$ cat src/rtl/beep_sched.sv
// beep_sched: priority buzzer scheduler turning tick/fail/win pulses into tone patterns.
// Build option BEEP_PEND_EN: queue lower-priority requests in a 3-bit pending register.
module beep_sched #(
  parameter int TONE_DIV = 500,
  parameter int UNIT_CYC = 100000
) (
  input  logic       clk,
  input  logic       rst_n,
  input  logic       en,
  input  logic [2:0] req,
  output logic       beep,
  output logic       busy,
  output logic [1:0] cur,
  output logic       over
);
  localparam int UW = $clog2(UNIT_CYC);
  localparam int TW = $clog2(2 * TONE_DIV + 1);

  typedef enum logic [1:0] {IDLE, PLAY, DONE} state_t;

  state_t        state, state_n;
  logic [1:0]    src;
  logic [2:0]    seg;
  logic          seg_u;
  logic [UW-1:0] unit_cnt;
  logic [TW-1:0] tone_cnt;
  logic [2:0]    pend;
  logic [2:0]    avail;
  logic          load;
  logic [1:0]    load_id;
  logic          unit_end;
  logic          pat_end;

  function automatic logic [1:0] top_id(input logic [2:0] v);
    if (v[2])      return 2'd2;
    else if (v[1]) return 2'd1;
    else           return 2'd0;
  endfunction

  function automatic logic [TW-1:0] half_per(input logic [1:0] id);
    case (id)
      2'd1:    return TW'(2 * TONE_DIV);
      2'd2:    return TW'(TONE_DIV / 2);
      default: return TW'(TONE_DIV);
    endcase
  endfunction

  // win alternates ON/OFF; odd segments are silent
  function automatic logic seg_on(input logic [1:0] id, input logic [2:0] s);
    return (id != 2'd2) || !s[0];
  endfunction

  function automatic logic seg_long(input logic [1:0] id, input logic [2:0] s);
    return (id == 2'd1) || (id == 2'd2 && s == 3'd4);
  endfunction

  function automatic logic [2:0] last_seg(input logic [1:0] id);
    return (id == 2'd2) ? 3'd4 : 3'd0;
  endfunction

  assign avail    = req | pend;
  assign unit_end = unit_cnt == UW'(UNIT_CYC - 1);
  assign pat_end  = unit_end && (seg_u == seg_long(src, seg))
                 && (seg == last_seg(src));

  always_ff @(posedge clk) begin
    if (!rst_n) state <= IDLE;
    else        state <= state_n;
  end

  always_comb begin
    state_n = state;
    load    = 1'b0;
    load_id = src;
    if (!en) begin
      state_n = IDLE;
    end else begin
      case (state)
        PLAY: begin
          if (|req && top_id(req) >= src) begin
            load    = 1'b1;
            load_id = top_id(req);
          end else if (pat_end) begin
            state_n = DONE;
          end
        end
        default: begin
          state_n = IDLE;
          if (|avail) begin
            load    = 1'b1;
            load_id = top_id(avail);
            state_n = PLAY;
          end
        end
      endcase
    end
  end

`ifdef BEEP_PEND_EN
  logic [2:0] pend_q;
  logic [2:0] load_mask;

  assign load_mask = load ? (3'b001 << load_id) : 3'b000;

  always_ff @(posedge clk) begin
    if (!rst_n || !en) pend_q <= 3'b000;
    else               pend_q <= (pend_q | req) & ~load_mask;
  end

  assign pend = pend_q;
`else
  assign pend = 3'b000;
`endif

  always_ff @(posedge clk) begin
    if (!rst_n) begin
      src      <= 2'd0;
      seg      <= 3'd0;
      seg_u    <= 1'b0;
      unit_cnt <= '0;
      tone_cnt <= '0;
      beep     <= 1'b0;
    end else if (load) begin
      src      <= load_id;
      seg      <= 3'd0;
      seg_u    <= 1'b0;
      unit_cnt <= '0;
      tone_cnt <= '0;
      beep     <= 1'b1;
    end else if (state == PLAY && en) begin
      if (seg_on(src, seg)) begin
        if (tone_cnt == half_per(src) - TW'(1)) begin
          tone_cnt <= '0;
          beep     <= ~beep;
        end else begin
          tone_cnt <= tone_cnt + TW'(1);
        end
      end
      // segment boundaries override the tone toggle above
      if (unit_end) begin
        unit_cnt <= '0;
        if (seg_u != seg_long(src, seg)) begin
          seg_u <= 1'b1;
        end else if (seg != last_seg(src)) begin
          seg      <= seg + 3'd1;
          seg_u    <= 1'b0;
          tone_cnt <= '0;
          beep     <= seg_on(src, seg + 3'd1);
        end else begin
          beep <= 1'b0;
        end
      end else begin
        unit_cnt <= unit_cnt + UW'(1);
      end
    end else begin
      seg      <= 3'd0;
      seg_u    <= 1'b0;
      unit_cnt <= '0;
      tone_cnt <= '0;
      beep     <= 1'b0;
    end
  end

  assign busy = state == PLAY;
  assign over = state == DONE;
  assign cur  = busy ? src : 2'd3;

endmodule
$ cat config.mk
export PLATFORM = asap7
export DESIGN_NAME = beep_sched
export DESIGN_NICKNAME = d
export VERILOG_FILES = /design/src/rtl/beep_sched.sv
export SDC_FILE = /design/constraint.sdc
export NUM_CORES = 1
export LEC_CHECK = 0
export BUFFER_PORTS_ARGS = -buffer_cell BUFx2_ASAP7_75t_R
export CAP_MARGIN = 25
export CORE_MARGIN = 1
export CORE_UTILIZATION = 45
export CORNER = BC
export CTS_CLUSTER_DIAMETER = 30
export DETAILED_ROUTE_END_ITERATION = 8
export PLACE_DENSITY = 0.67
export REMOVE_ABC_BUFFERS = 1
export SKIP_LAST_GASP = 1
export SLEW_MARGIN = 40
export SYNTH_ARGS = -nofsm -noshare
export SYNTH_HDL_FRONTEND = slang
export SYNTH_SLANG_ARGS = --single-unit
$ cat constraint.sdc
# times in ps, capacitances in fF
create_clock -name clk -period 680 [get_ports clk]
set_input_delay 136 -clock clk [delete_from_list [all_inputs] [get_ports clk]]
set_output_delay 136 -clock clk [all_outputs]
set_load 1 [all_outputs]
==> flow_metrics.tcl, run 1 <==
set metrics [dict create \
    outcome "finished clean" \
    netlist.area_leader.share 0.372 \
    leakage_nw 19.1 \
    fmax_mhz 3030 \
    slowest_delay_ps 72 \
    vias 1832 \
    cts.clk_slew.worst_paths_ps 29 \
    place_inst 275 \
    fin_crit_ps 330 \
    initial_core_util 0.457 \
    m4WireLength_um 26 \
    power_frac_clock 0.472 \
    grt_overflow 0 \
    die_y_um 9.92 \
    cts_resized 0 \
    tns_ps 0 \
    wl_per_cell_um 1.49 \
    cts.sink_count 36 \
    hold_viol_final 0 \
    drv_cap 0 \
    ys_seq_area_frac 0.372 \
    rsz0062_at_grt "false" \
    start_kind "register" \
    crit_slowest_cell "DFFHQNx1" \
    synth_flop_cell "DFFHQNx1" \
    drt-pass1-iter-count 3 \
    critPathArrivalTime_ps 194 \
    fp-row-count 29 \
    die_area_um2 98.4 \
    path_cells "INVx1 -> OR3x1 -> BUFx2" \
    total_power_mw 0.173 \
    cp_data_required_time_ps 544 \
    slew-limit-headroom 0.752 \
    drive_gt1_frac 0.307 \
    die_w_um 9.92 \
    finalMaxSlewViolations 0 \
    synth_cells 213 \
    crit_fanout 14 \
    syn2layout_area_growth_pct 11.6 \
    synth-seq-cells 36 \
    gp_congestion 0.542 \
    grt_max_degree 15 \
    fin_nets 230 \
    switching_share 0.218 \
    wl_m2_um 185 \
    cp-end-kind "primary output" \
    synth_top_area_cell "DFFHQNx1" \
    cts_tree "done" \
    ir_drop_mv 1.51 \
    synthTopCellsByArea "DFFHQNx1 37%, AND3x1 9.6%, AND2x2 4.6%" \
    final_cell_count_no_fill 283 \
    route.detailed.drc 0 \
    critPathKind "register to primary output" \
    setup_viol 0 \
    synth_cell_types 35 \
    power.internal_mw 0.135 \
    routed.top_layer "M5" \
    finalClockSkew_ps 4.63 \
    antennaDiodeCount 0 \
    io_buffer_count 10 \
    synth_area_um2 28.2 \
    grt_pass1_wl_um 730 \
    wirelength_um 423 \
    io_pins 11 \
    drt.antenna.violating_nets 0 \
    switchingPower_mw 0.0377 \
    min_path_type "register to register" \
    async_flop_share 0 \
    vias_per_cell 6.47 \
    syn_area_per_cell_um2 0.133 \
    dp_hpwl_um 311 \
    seq_power_share 0.469 \
    tightest_slew_ps 79.4 \
    wl_m3_um 198 \
    power_density_nw_per_um2 5500 \
    numCtsBuffers 5 \
    ys_warn_count 1 \
    clk_latency_ps 40 \
    grt_pass1_vias 1738 \
    drt_iter0_markers 38 \
    h-tree-depth 2 \
    cts_root_buffer "BUFx2" \
    track_usage 0.0560 \
    core_um2 61.7 \
    pwr-share-comb 0.058 \
    clock_path_buffers 2 \
    hold_buffers 0 \
    timing.hold.ws_ps 46.9 \
    critPathTopFamily "flip-flops" \
    cts_setup_buffers 0 \
    critical_path_buf_inv_count 2 \
    finalCritPeriodShare 0.485 \
]
-- registers in the layout, indices dropped and copies added (netlist names) --
signal,flops
tone_cnt,10
beep,1
unit_cnt,17
seg,3
state,2
seg_u,1
src,2
-- layout make-up --
type,instances,area [um2]
Timing Repair Buffer,10,0.729
Multi-Input combinational cell,153,16.4
Clock buffer,7,1.24
Fill cell,325,30.2
Inverter,18,0.802
Tap cell,58,1.69
Clock inverter,1,0.102
Sequential cell,36,10.5
-- worst reg2reg max path: stages (launching register included) --
cell      delay, ps
DFFHQNx1         70
INVx1            43
AND5x1           36
OA211x2          30
AND3x1           33
NOR3x2           25
AND2x2           23
-- final timing paths --
path                               start                endpoint  slack [ps]  cells past startpoint
hold / removal    tone_cnt[7]$_SDFF_PP0_  tone_cnt[7]$_SDFF_PP0_          47                      2
setup / recovery     src[1]$_SDFFE_PN0P_                  cur[1]         350                      3
setup reg to reg     src[1]$_SDFFE_PN0P_  tone_cnt[5]$_SDFF_PP0_         420                      6
hold reg to reg   tone_cnt[7]$_SDFF_PP0_  tone_cnt[7]$_SDFF_PP0_          47                      2
-- cell usage after synthesis, types with 2 or more instances --
library cell,n
OR4x1,4
OR3x1,13
AND4x1,5
OR2x2,6
XOR2x2,4
OAI21x1,7
INVx1,17
OA21x2,6
AO21x1,7
AND2x2,15
XNOR2x2,8
AND5x1,2
OR5x1,5
OA211x2,3
AND3x1,31
OA22x2,2
BUFx2,5
NOR2x1,5
DFFHQNx1,36
AO221x1,2
AO31x2,2
NAND2x1,15
-- per-layer routing --
metal / track usage / up-vias
M7: 0 / -
M6: 0 / 0
M5: 0.0194 / 0
M4: 0.0182 / 13
M3: 0.104 / 71
M2: 0.133 / 974
M1: - / 774
-- cell families after synthesis --
group | after synthesis | share of synthesized area
DFF | 36 | 0.372
AOI/OAI and AO/OA | 35 | 0.157
xor gates and xnor gates | 13 | 0.0744
and+or+nand+nor | 105 | 0.352
buffers and inverters | 24 | 0.0455
-- power groups by stage --
| stage | clock [mW] | sequential, mW | combinational (mW) |
|---|---|---|---|
| CTS | 0.0827 | 0.0813 | 0.0101 |
| global placement | 0 | 0.0845 | 0.0101 |
| detailed placement | 0 | 0.0845 | 0.0101 |
| finish | 0.0818 | 0.0813 | 0.0101 |
| global route | 0.0848 | 0.0814 | 0.0105 |
| floorplan | 0 | 0.0843 | 0.00761 |
-- placed cells by master (no fill, tap or decap), drive strengths merged, types with 2 or more instances in the layout --
cell / count
XOR2: 4
AND2: 16
NOR2: 5
DFFHQN: 36
AO21: 7
NAND2: 15
OR4: 4
OAI21: 7
AND3: 31
OA21: 6
OA22: 2
XNOR2: 9
OR2: 6
OR3: 13
AND5: 2
OR5: 5
AO31: 2
AND4: 5
OA211: 3
BUF: 17
INV: 19
AO221: 2
NOR3: 2
-- stage by stage --
step / worst slack [ps] / util / area, um2
6_report: 350 / 0.510 / 31.5
5_1_grt: 343 / 0.510 / 31.5
4_1_cts: 351 / 0.510 / 31.5
3_5_place_dp: 392 / 0.489 / 30.2
3_3_place_gp: 393 / 0.489 / 30.2
2_1_floorplan: 422 / - / 27.7
Power figures use the tool's default switching activity.
==> run 2, diff against run 1 <==
--- a/config.mk
+++ b/config.mk
@@ -5,6 +5,7 @@
 export SDC_FILE = /design/constraint.sdc
 export NUM_CORES = 1
 export LEC_CHECK = 0
+export ABC_AREA = 1
 export BUFFER_PORTS_ARGS = -buffer_cell BUFx2_ASAP7_75t_R
 export CAP_MARGIN = 25
 export CORE_MARGIN = 1
@@ -12,7 +13,7 @@
 export CORNER = BC
 export CTS_CLUSTER_DIAMETER = 30
 export DETAILED_ROUTE_END_ITERATION = 8
-export PLACE_DENSITY = 0.67
+export PLACE_DENSITY = 0.69
 export REMOVE_ABC_BUFFERS = 1
 export SKIP_LAST_GASP = 1
 export SLEW_MARGIN = 40
==> constraint.sdc (replaced) <==
# times in ps, capacitances in fF
create_clock -name clk -period 300 [get_ports clk]
set_input_delay 60 -clock clk [delete_from_list [all_inputs] [get_ports clk]]
set_output_delay 60 -clock clk [all_outputs]
set_load 1 [all_outputs]
==> run 2 against run 1 <==
Global-route usage decreased by 0.37 points; first-iteration DRC count down 29%; largest cell class unchanged; combinational power grew to 3.0 times the previous value; sequential power grew 130%; critical endpoint is now tone_cnt[8]$_SDFF_PP0_; count of clock-buffer cells in the layout unchanged; core utilization down 1.1 points; critical path depth is 5 higher; register-to-register slack worse by 350 ps; die area grew 12%.
==> flow_metrics.tcl, run 2 <==
set metrics [dict create \
    outcome "finished clean" \
    final_common_cell "NOR2x1" \
    power_density_nw_per_um2 9240 \
    core_um2 71.0 \
    crit_fanout 8 \
    ir_drop_mv 1.77 \
    dp_hpwl_um 358 \
    route.detailed.drc 0 \
    slowest_delay_ps 67 \
    endpoint "tone_cnt[8]$_SDFF_PP0_" \
    hold_viol_final 0 \
    ys_seq_area_frac 0.322 \
    cpMostUsedCell "NOR2x2" \
    synth_flop_cell "DFFHQNx1" \
    fp-row-count 31 \
    timing.hold.ws_ps 34.9 \
    numCtsBuffers 5 \
    synth-seq-cells 36 \
    synth.most_common_cell "NOR2x1" \
    slew-limit-headroom 0.790 \
    synth_common_cells "41 x NOR2x1, 40 x INVx1, 36 x DFFHQNx1" \
    place_ws_ps 63.5 \
    synth_top_area_cell "DFFHQNx1" \
    cp-startpoint "src[0]$_SDFFE_PN0P_" \
    leakage_nw 20.5 \
    netlist.area_leader.share 0.322 \
    synth_cells 267 \
    reg2reg_depth 8 \
    syn_area_per_cell_um2 0.122 \
    hold_buffers 0 \
    cp-end-kind "register" \
    drv_cap 0 \
    start_kind "register" \
    gp_congestion 0.558 \
    clk_latency_ps 39 \
    io_pins 11 \
    die_y_um 10.5 \
    grt_max_degree 12 \
    critPathArrivalTime_ps 271 \
    wl_per_cell_um 1.27 \
    h-tree-depth 2 \
    synth_compound_area_frac 0.145 \
    tns_ps 0 \
    min_path_type "primary input to register" \
    cts_tree "done" \
    vias_per_cell 5.64 \
    synth_cell_types 26 \
    top_regs "unit_cnt (17), tone_cnt (10), seg (3)" \
    r2r_start "src[0]$_SDFFE_PN0P_" \
    drt_iter0_markers 27 \
    r2r_slack_ps 68 \
    cts.sink_count 36 \
    path_cells "INVx6 -> NOR2x2 -> NOR2x2 -> AOI22x1 -> NAND3x2 -> OR2x2 -> NAND2x2 -> NOR3x1" \
    final_area_um2 35.5 \
    grt_pass1_vias 1896 \
    synth_area_um2 32.6 \
    die_area_um2 111 \
    io_buffer_count 10 \
    holdPathStages 2 \
    layout_common_cells "41 x NOR2x1, 40 x INVx1, 36 x DFFHQNx1, 29 x NAND2x1, 16 x BUFx2" \
    initial_core_util 0.460 \
    antennaDiodeCount 0 \
    synthAdderAreaFrac 0 \
    setup_viol 0 \
    drive_gt1_frac 0.206 \
    crit_slowest_cell "DFFHQNx1" \
    cts_setup_buffers 0 \
    fin_nets 286 \
    cts_resized 0 \
    final_util 0.500 \
    synthTopCellsByArea "DFFHQNx1 32%, NOR2x1 11%, NAND2x1 7.8%" \
    grt_pass1_wl_um 772 \
    reg2reg_to "tone_cnt[8]$_SDFF_PP0_" \
    ys_warn_count 1 \
    finalMaxSlewViolations 0 \
    die_w_um 10.5 \
    rsz0062_at_grt "false" \
    fmax_mhz 4310 \
    track_usage 0.0524 \
    synthXorXnorAreaFrac 0.0295 \
    largest-register "unit_cnt" \
    tightest_slew_ps 67.3 \
    grt_overflow 0 \
    synthSimpleGateAreaFrac 0.429 \
    wirelength_um 437 \
    syn2layout_area_growth_pct 8.62 \
    largest_reg_flops 17 \
    drt.antenna.violating_nets 0 \
    clock_path_buffers 2 \
    fin_crit_ps 232 \
    critPathKind "register to register" \
    dpl_cell_area_um2 34.7 \
    finalClockSkew_ps 4.48 \
    synth_comb_area_leader "simple AND/OR/NAND/NOR gates" \
    async_flop_share 0 \
    cts_root_buffer "BUFx2" \
    setup_slack_ps 68.0 \
    finalCritPeriodShare 0.773 \
    drt-pass1-iter-count 2 \
    cts.clk_slew.worst_paths_ps 26 \
    cp_data_required_time_ps 339 \
    vias 1933 \
]
run 2: cell count changes in the layout (fill, tap and decap cells not counted), sizes merged, moves of 13 or more:
| cell | change |
|---|---|
| NAND2 | +16 |
| AND3 | -16 |
| INV | +25 |
| NOR2 | +39 |
| OR3 | -13 |
| AOI21 | +14 |
run 2: worst max-delay path: cells and delay by family, from the launching register on:
family	cells	cell delay (ps)
simple gates	6	114
flops	1	67
compound gates	1	31
buf+inv	1	14
run 2: power by group:
group / internal, mW / switching (mW) / total (mW)
logic: 0.0113 / 0.0193 / 0.0306
registers: 0.181 / 0.00301 / 0.185
clock network: 0.0510 / 0.0616 / 0.113
run 2: area by class of cell:
| cell class | count | area (um2) |
|---|---|---|
| Sequential cell | 36 | 10.5 |
| Clock buffer | 7 | 0.671 |
| Clock inverter | 1 | 0.0729 |
| Timing Repair Buffer | 10 | 0.729 |
| Inverter | 43 | 1.98 |
| Multi-Input combinational cell | 184 | 19.7 |
| Fill cell | 376 | 35.5 |
| Tap cell | 62 | 1.81 |
run 2: logic make-up after synthesis:
logic type	count (synthesis)
simple gates	135
buf+inv	47
flops	36
xor+xnor	6
compound gates	43
run 2: through the flow:
| step | power, mW | std cells |
|---|---|---|
| 6_report | 0.328 | 343 |
| 3_3_place_gp | 0.223 | 335 |
| 4_1_cts | 0.331 | 343 |
| 3_5_place_dp | 0.223 | 335 |
| 2_1_floorplan | 0.217 | 263 |
| 5_1_grt | 0.338 | 343 |
run 2: worst min path at each step:
stage / slack, ps / from / end
4_1_cts: 34 / rst_n / src[0]$_SDFFE_PN0P_
2_1_floorplan: 39 / unit_cnt[11]$_SDFF_PP0_ / unit_cnt[11]$_SDFF_PP0_
3_3_place_gp: 41 / unit_cnt[11]$_SDFF_PP0_ / unit_cnt[11]$_SDFF_PP0_
3_5_place_dp: 42 / unit_cnt[11]$_SDFF_PP0_ / unit_cnt[11]$_SDFF_PP0_
5_1_grt: 33 / rst_n / src[0]$_SDFFE_PN0P_
6_report: 35 / rst_n / src[0]$_SDFFE_PN0P_
run 2: per-layer routing:
metal / wire (um) / global-route usage / vias to the layer above
M2: 210 / 0.127 / 1015
M1: - / - / 877
M7: 0 / 0 / -
M4: 19 / 0.0151 / 5
M5: 6 / 0.0138 / 0
M6: 0 / 0 / 0
M3: 201 / 0.0994 / 36
==> run 3, diff against run 2 <==
--- a/config.mk
+++ b/config.mk
@@ -13,7 +13,7 @@
 export CORNER = BC
 export CTS_CLUSTER_DIAMETER = 30
 export DETAILED_ROUTE_END_ITERATION = 8
-export PLACE_DENSITY = 0.69
+export PLACE_DENSITY = 0.67
 export REMOVE_ABC_BUFFERS = 1
 export SKIP_LAST_GASP = 1
 export SLEW_MARGIN = 40
==> constraint.sdc (replaced) <==
# times in ps, capacitances in fF
create_clock -name clk -period 240 [get_ports clk]
set_input_delay 48 -clock clk [delete_from_list [all_inputs] [get_ports clk]]
set_output_delay 48 -clock clk [all_outputs]
set_load 1 [all_outputs]
==> run 3 against run 2 <==
Count of clock-buffer cells in the layout unchanged; flip-flop and latch count unchanged; final cell count up 2.0%; routed wire length up 3.4%; via count up 3.8%; largest power group unchanged; non-clock buffer count up 7; core utilization up 0.86 points; first-iteration DRC count up 11%; register-to-register slack worse by 47 ps; design area up 1.7%; critical endpoint unchanged; sequential share of layout area down 0.50 points.
==> flow_metrics.tcl, run 3 (same netlist as run 2, synthesis figures left out) <==
set metrics [dict create \
    outcome "finished clean" \
    leakage_nw 21.4 \
    grt_pass1_wl_um 795 \
    initial_core_util 0.460 \
    fmax_mhz 4570 \
    fin_crit_ps 219 \
    place_ws_ps 15.1 \
    cp-startpoint "src[0]$_SDFFE_PN0P_" \
    cts_resized 0 \
    finalCritPeriodShare 0.911 \
    cts.sink_count 36 \
    cts.clk_slew.worst_paths_ps 25 \
    cts_tree "done" \
    io_buffer_count 10 \
    hold_viol_final 0 \
    dp_hpwl_um 372 \
    drv_cap 0 \
    total_power_mw 0.412 \
    cts_root_buffer "BUFx2" \
    power_density_nw_per_um2 11400 \
    tightest_slew_ps 54.8 \
    pwr-share-comb 0.100 \
    drive_gt1_frac 0.226 \
    tns_ps 0 \
    final_area_um2 36.1 \
    h-tree-depth 2 \
    vias_per_cell 5.73 \
    die_y_um 10.5 \
    hold_buffers 0 \
    wl_per_cell_um 1.29 \
    route.detailed.drc 0 \
    layout_common_cells "41 x NOR2x1, 40 x INVx1, 36 x DFFHQNx1, 29 x NAND2x1, 16 x BUFx2" \
    finalClockSkew_ps 4.10 \
    switching_share 0.256 \
    final_common_cell "NOR2x1" \
    antennaDiodeCount 0 \
    top_regs "unit_cnt (17), tone_cnt (10), seg (3)" \
    dpl_cell_area_um2 35.3 \
    clk_latency_ps 39 \
    die_area_um2 111 \
    grt_max_degree 12 \
    track_usage 0.0540 \
    fp-row-count 31 \
    clock_path_buffers 2 \
    critPathKind "register to register" \
    critPathArrivalTime_ps 257 \
    core_um2 71.0 \
    min_from "rst_n" \
    syn2layout_area_growth_pct 10.5 \
    numCtsBuffers 5 \
    r2r_start "src[0]$_SDFFE_PN0P_" \
    cts_setup_buffers 0 \
    largest-register "unit_cnt" \
    seq_power_share 0.558 \
    crit_fanout 8 \
    cp-end-kind "register" \
    io_pins 11 \
    grt_overflow 0 \
    switchingPower_mw 0.105 \
    min_path_type "primary input to register" \
    grt_pass1_vias 1932 \
    fin_nets 293 \
    largest_reg_flops 17 \
    fillers 364 \
    rsz0062_at_grt "false" \
    drt.antenna.violating_nets 0 \
    cp_data_required_time_ps 278 \
    setup_slack_ps 21.3 \
    power.internal_mw 0.307 \
    slew-limit-headroom 0.829 \
    gp_congestion 0.555 \
    ir_drop_mv 2.28 \
    die_w_um 10.5 \
    drt-pass1-iter-count 2 \
    wirelength_um 452 \
    power_frac_clock 0.342 \
    start_kind "register" \
    finalMaxSlewViolations 0 \
    setup_viol 0 \
    vias 2006 \
    drt_iter0_markers 30 \
]
[run 3: changes by cell type in the layout (fill, tap and decap cells not counted)]
cell	before	now
BUFx3	0	7
[run 3: through the flow]
| step | util | instances | hold slack, ps |
|---|---|---|---|
| global placement | 0.498 | 342 | 41.3 |
| detailed placement | 0.498 | 342 | 42.2 |
| CTS | 0.508 | 350 | 23.2 |
| floorplan | - | 263 | 38.7 |
| finish | 0.508 | 350 | 23.7 |
| global route | 0.508 | 350 | 22.2 |
[run 3: layer usage]
| metal | GRT usage | up-vias | wire [um] |
|---|---|---|---|
| M7 | 0 | - | 0 |
| M6 | 0 | 0 | 0 |
| M5 | 0.0115 | 0 | 5 |
| M4 | 0.0173 | 7 | 22 |
| M3 | 0.105 | 44 | 211 |
| M2 | 0.129 | 1064 | 212 |
| M1 | - | 891 | - |
[run 3: final cells by class]
class,instances,area [um2],share of cell area
multi-input combinational,184,19.7,0.546
timing repair buffer,17,1.34,0.0372
inverter,43,1.98,0.0550
tap,62,1.81,0.0501
clock inverter,1,0.0729,0.00202
sequential,36,10.5,0.291
clock buffer,7,0.671,0.0186
[run 3: power groups by stage]
| stage | sequential (mW) | clock, mW | combinational [mW] |
|---|---|---|---|
| 6_report | 0.230 | 0.141 | 0.0414 |
| 5_1_grt | 0.230 | 0.151 | 0.0436 |
| 4_1_cts | 0.230 | 0.144 | 0.0417 |
| 3_5_place_dp | 0.239 | 0 | 0.0416 |
| 3_3_place_gp | 0.239 | 0 | 0.0415 |
| 2_1_floorplan | 0.240 | 0 | 0.0315 |
[run 3: worst max-delay path, cell delays in order (launching register included)]
cell      delay (ps)
DFFHQNx1          60
INVx6             12
NOR2x2            20
AO21x1            19
XNOR2x2           32
OR2x2             30
NAND2x2           25
NOR3x1            17
[run 3: worst paths after layout]
kind                        endpoint  slack, ps  depth (start not counted)
min              src[0]$_SDFFE_PN0P_         24                          2
max reg2reg   tone_cnt[8]$_SDFF_PP0_         21                          7
min reg2reg  unit_cnt[11]$_SDFF_PP0_         43                          1
max           tone_cnt[8]$_SDFF_PP0_         21                          7
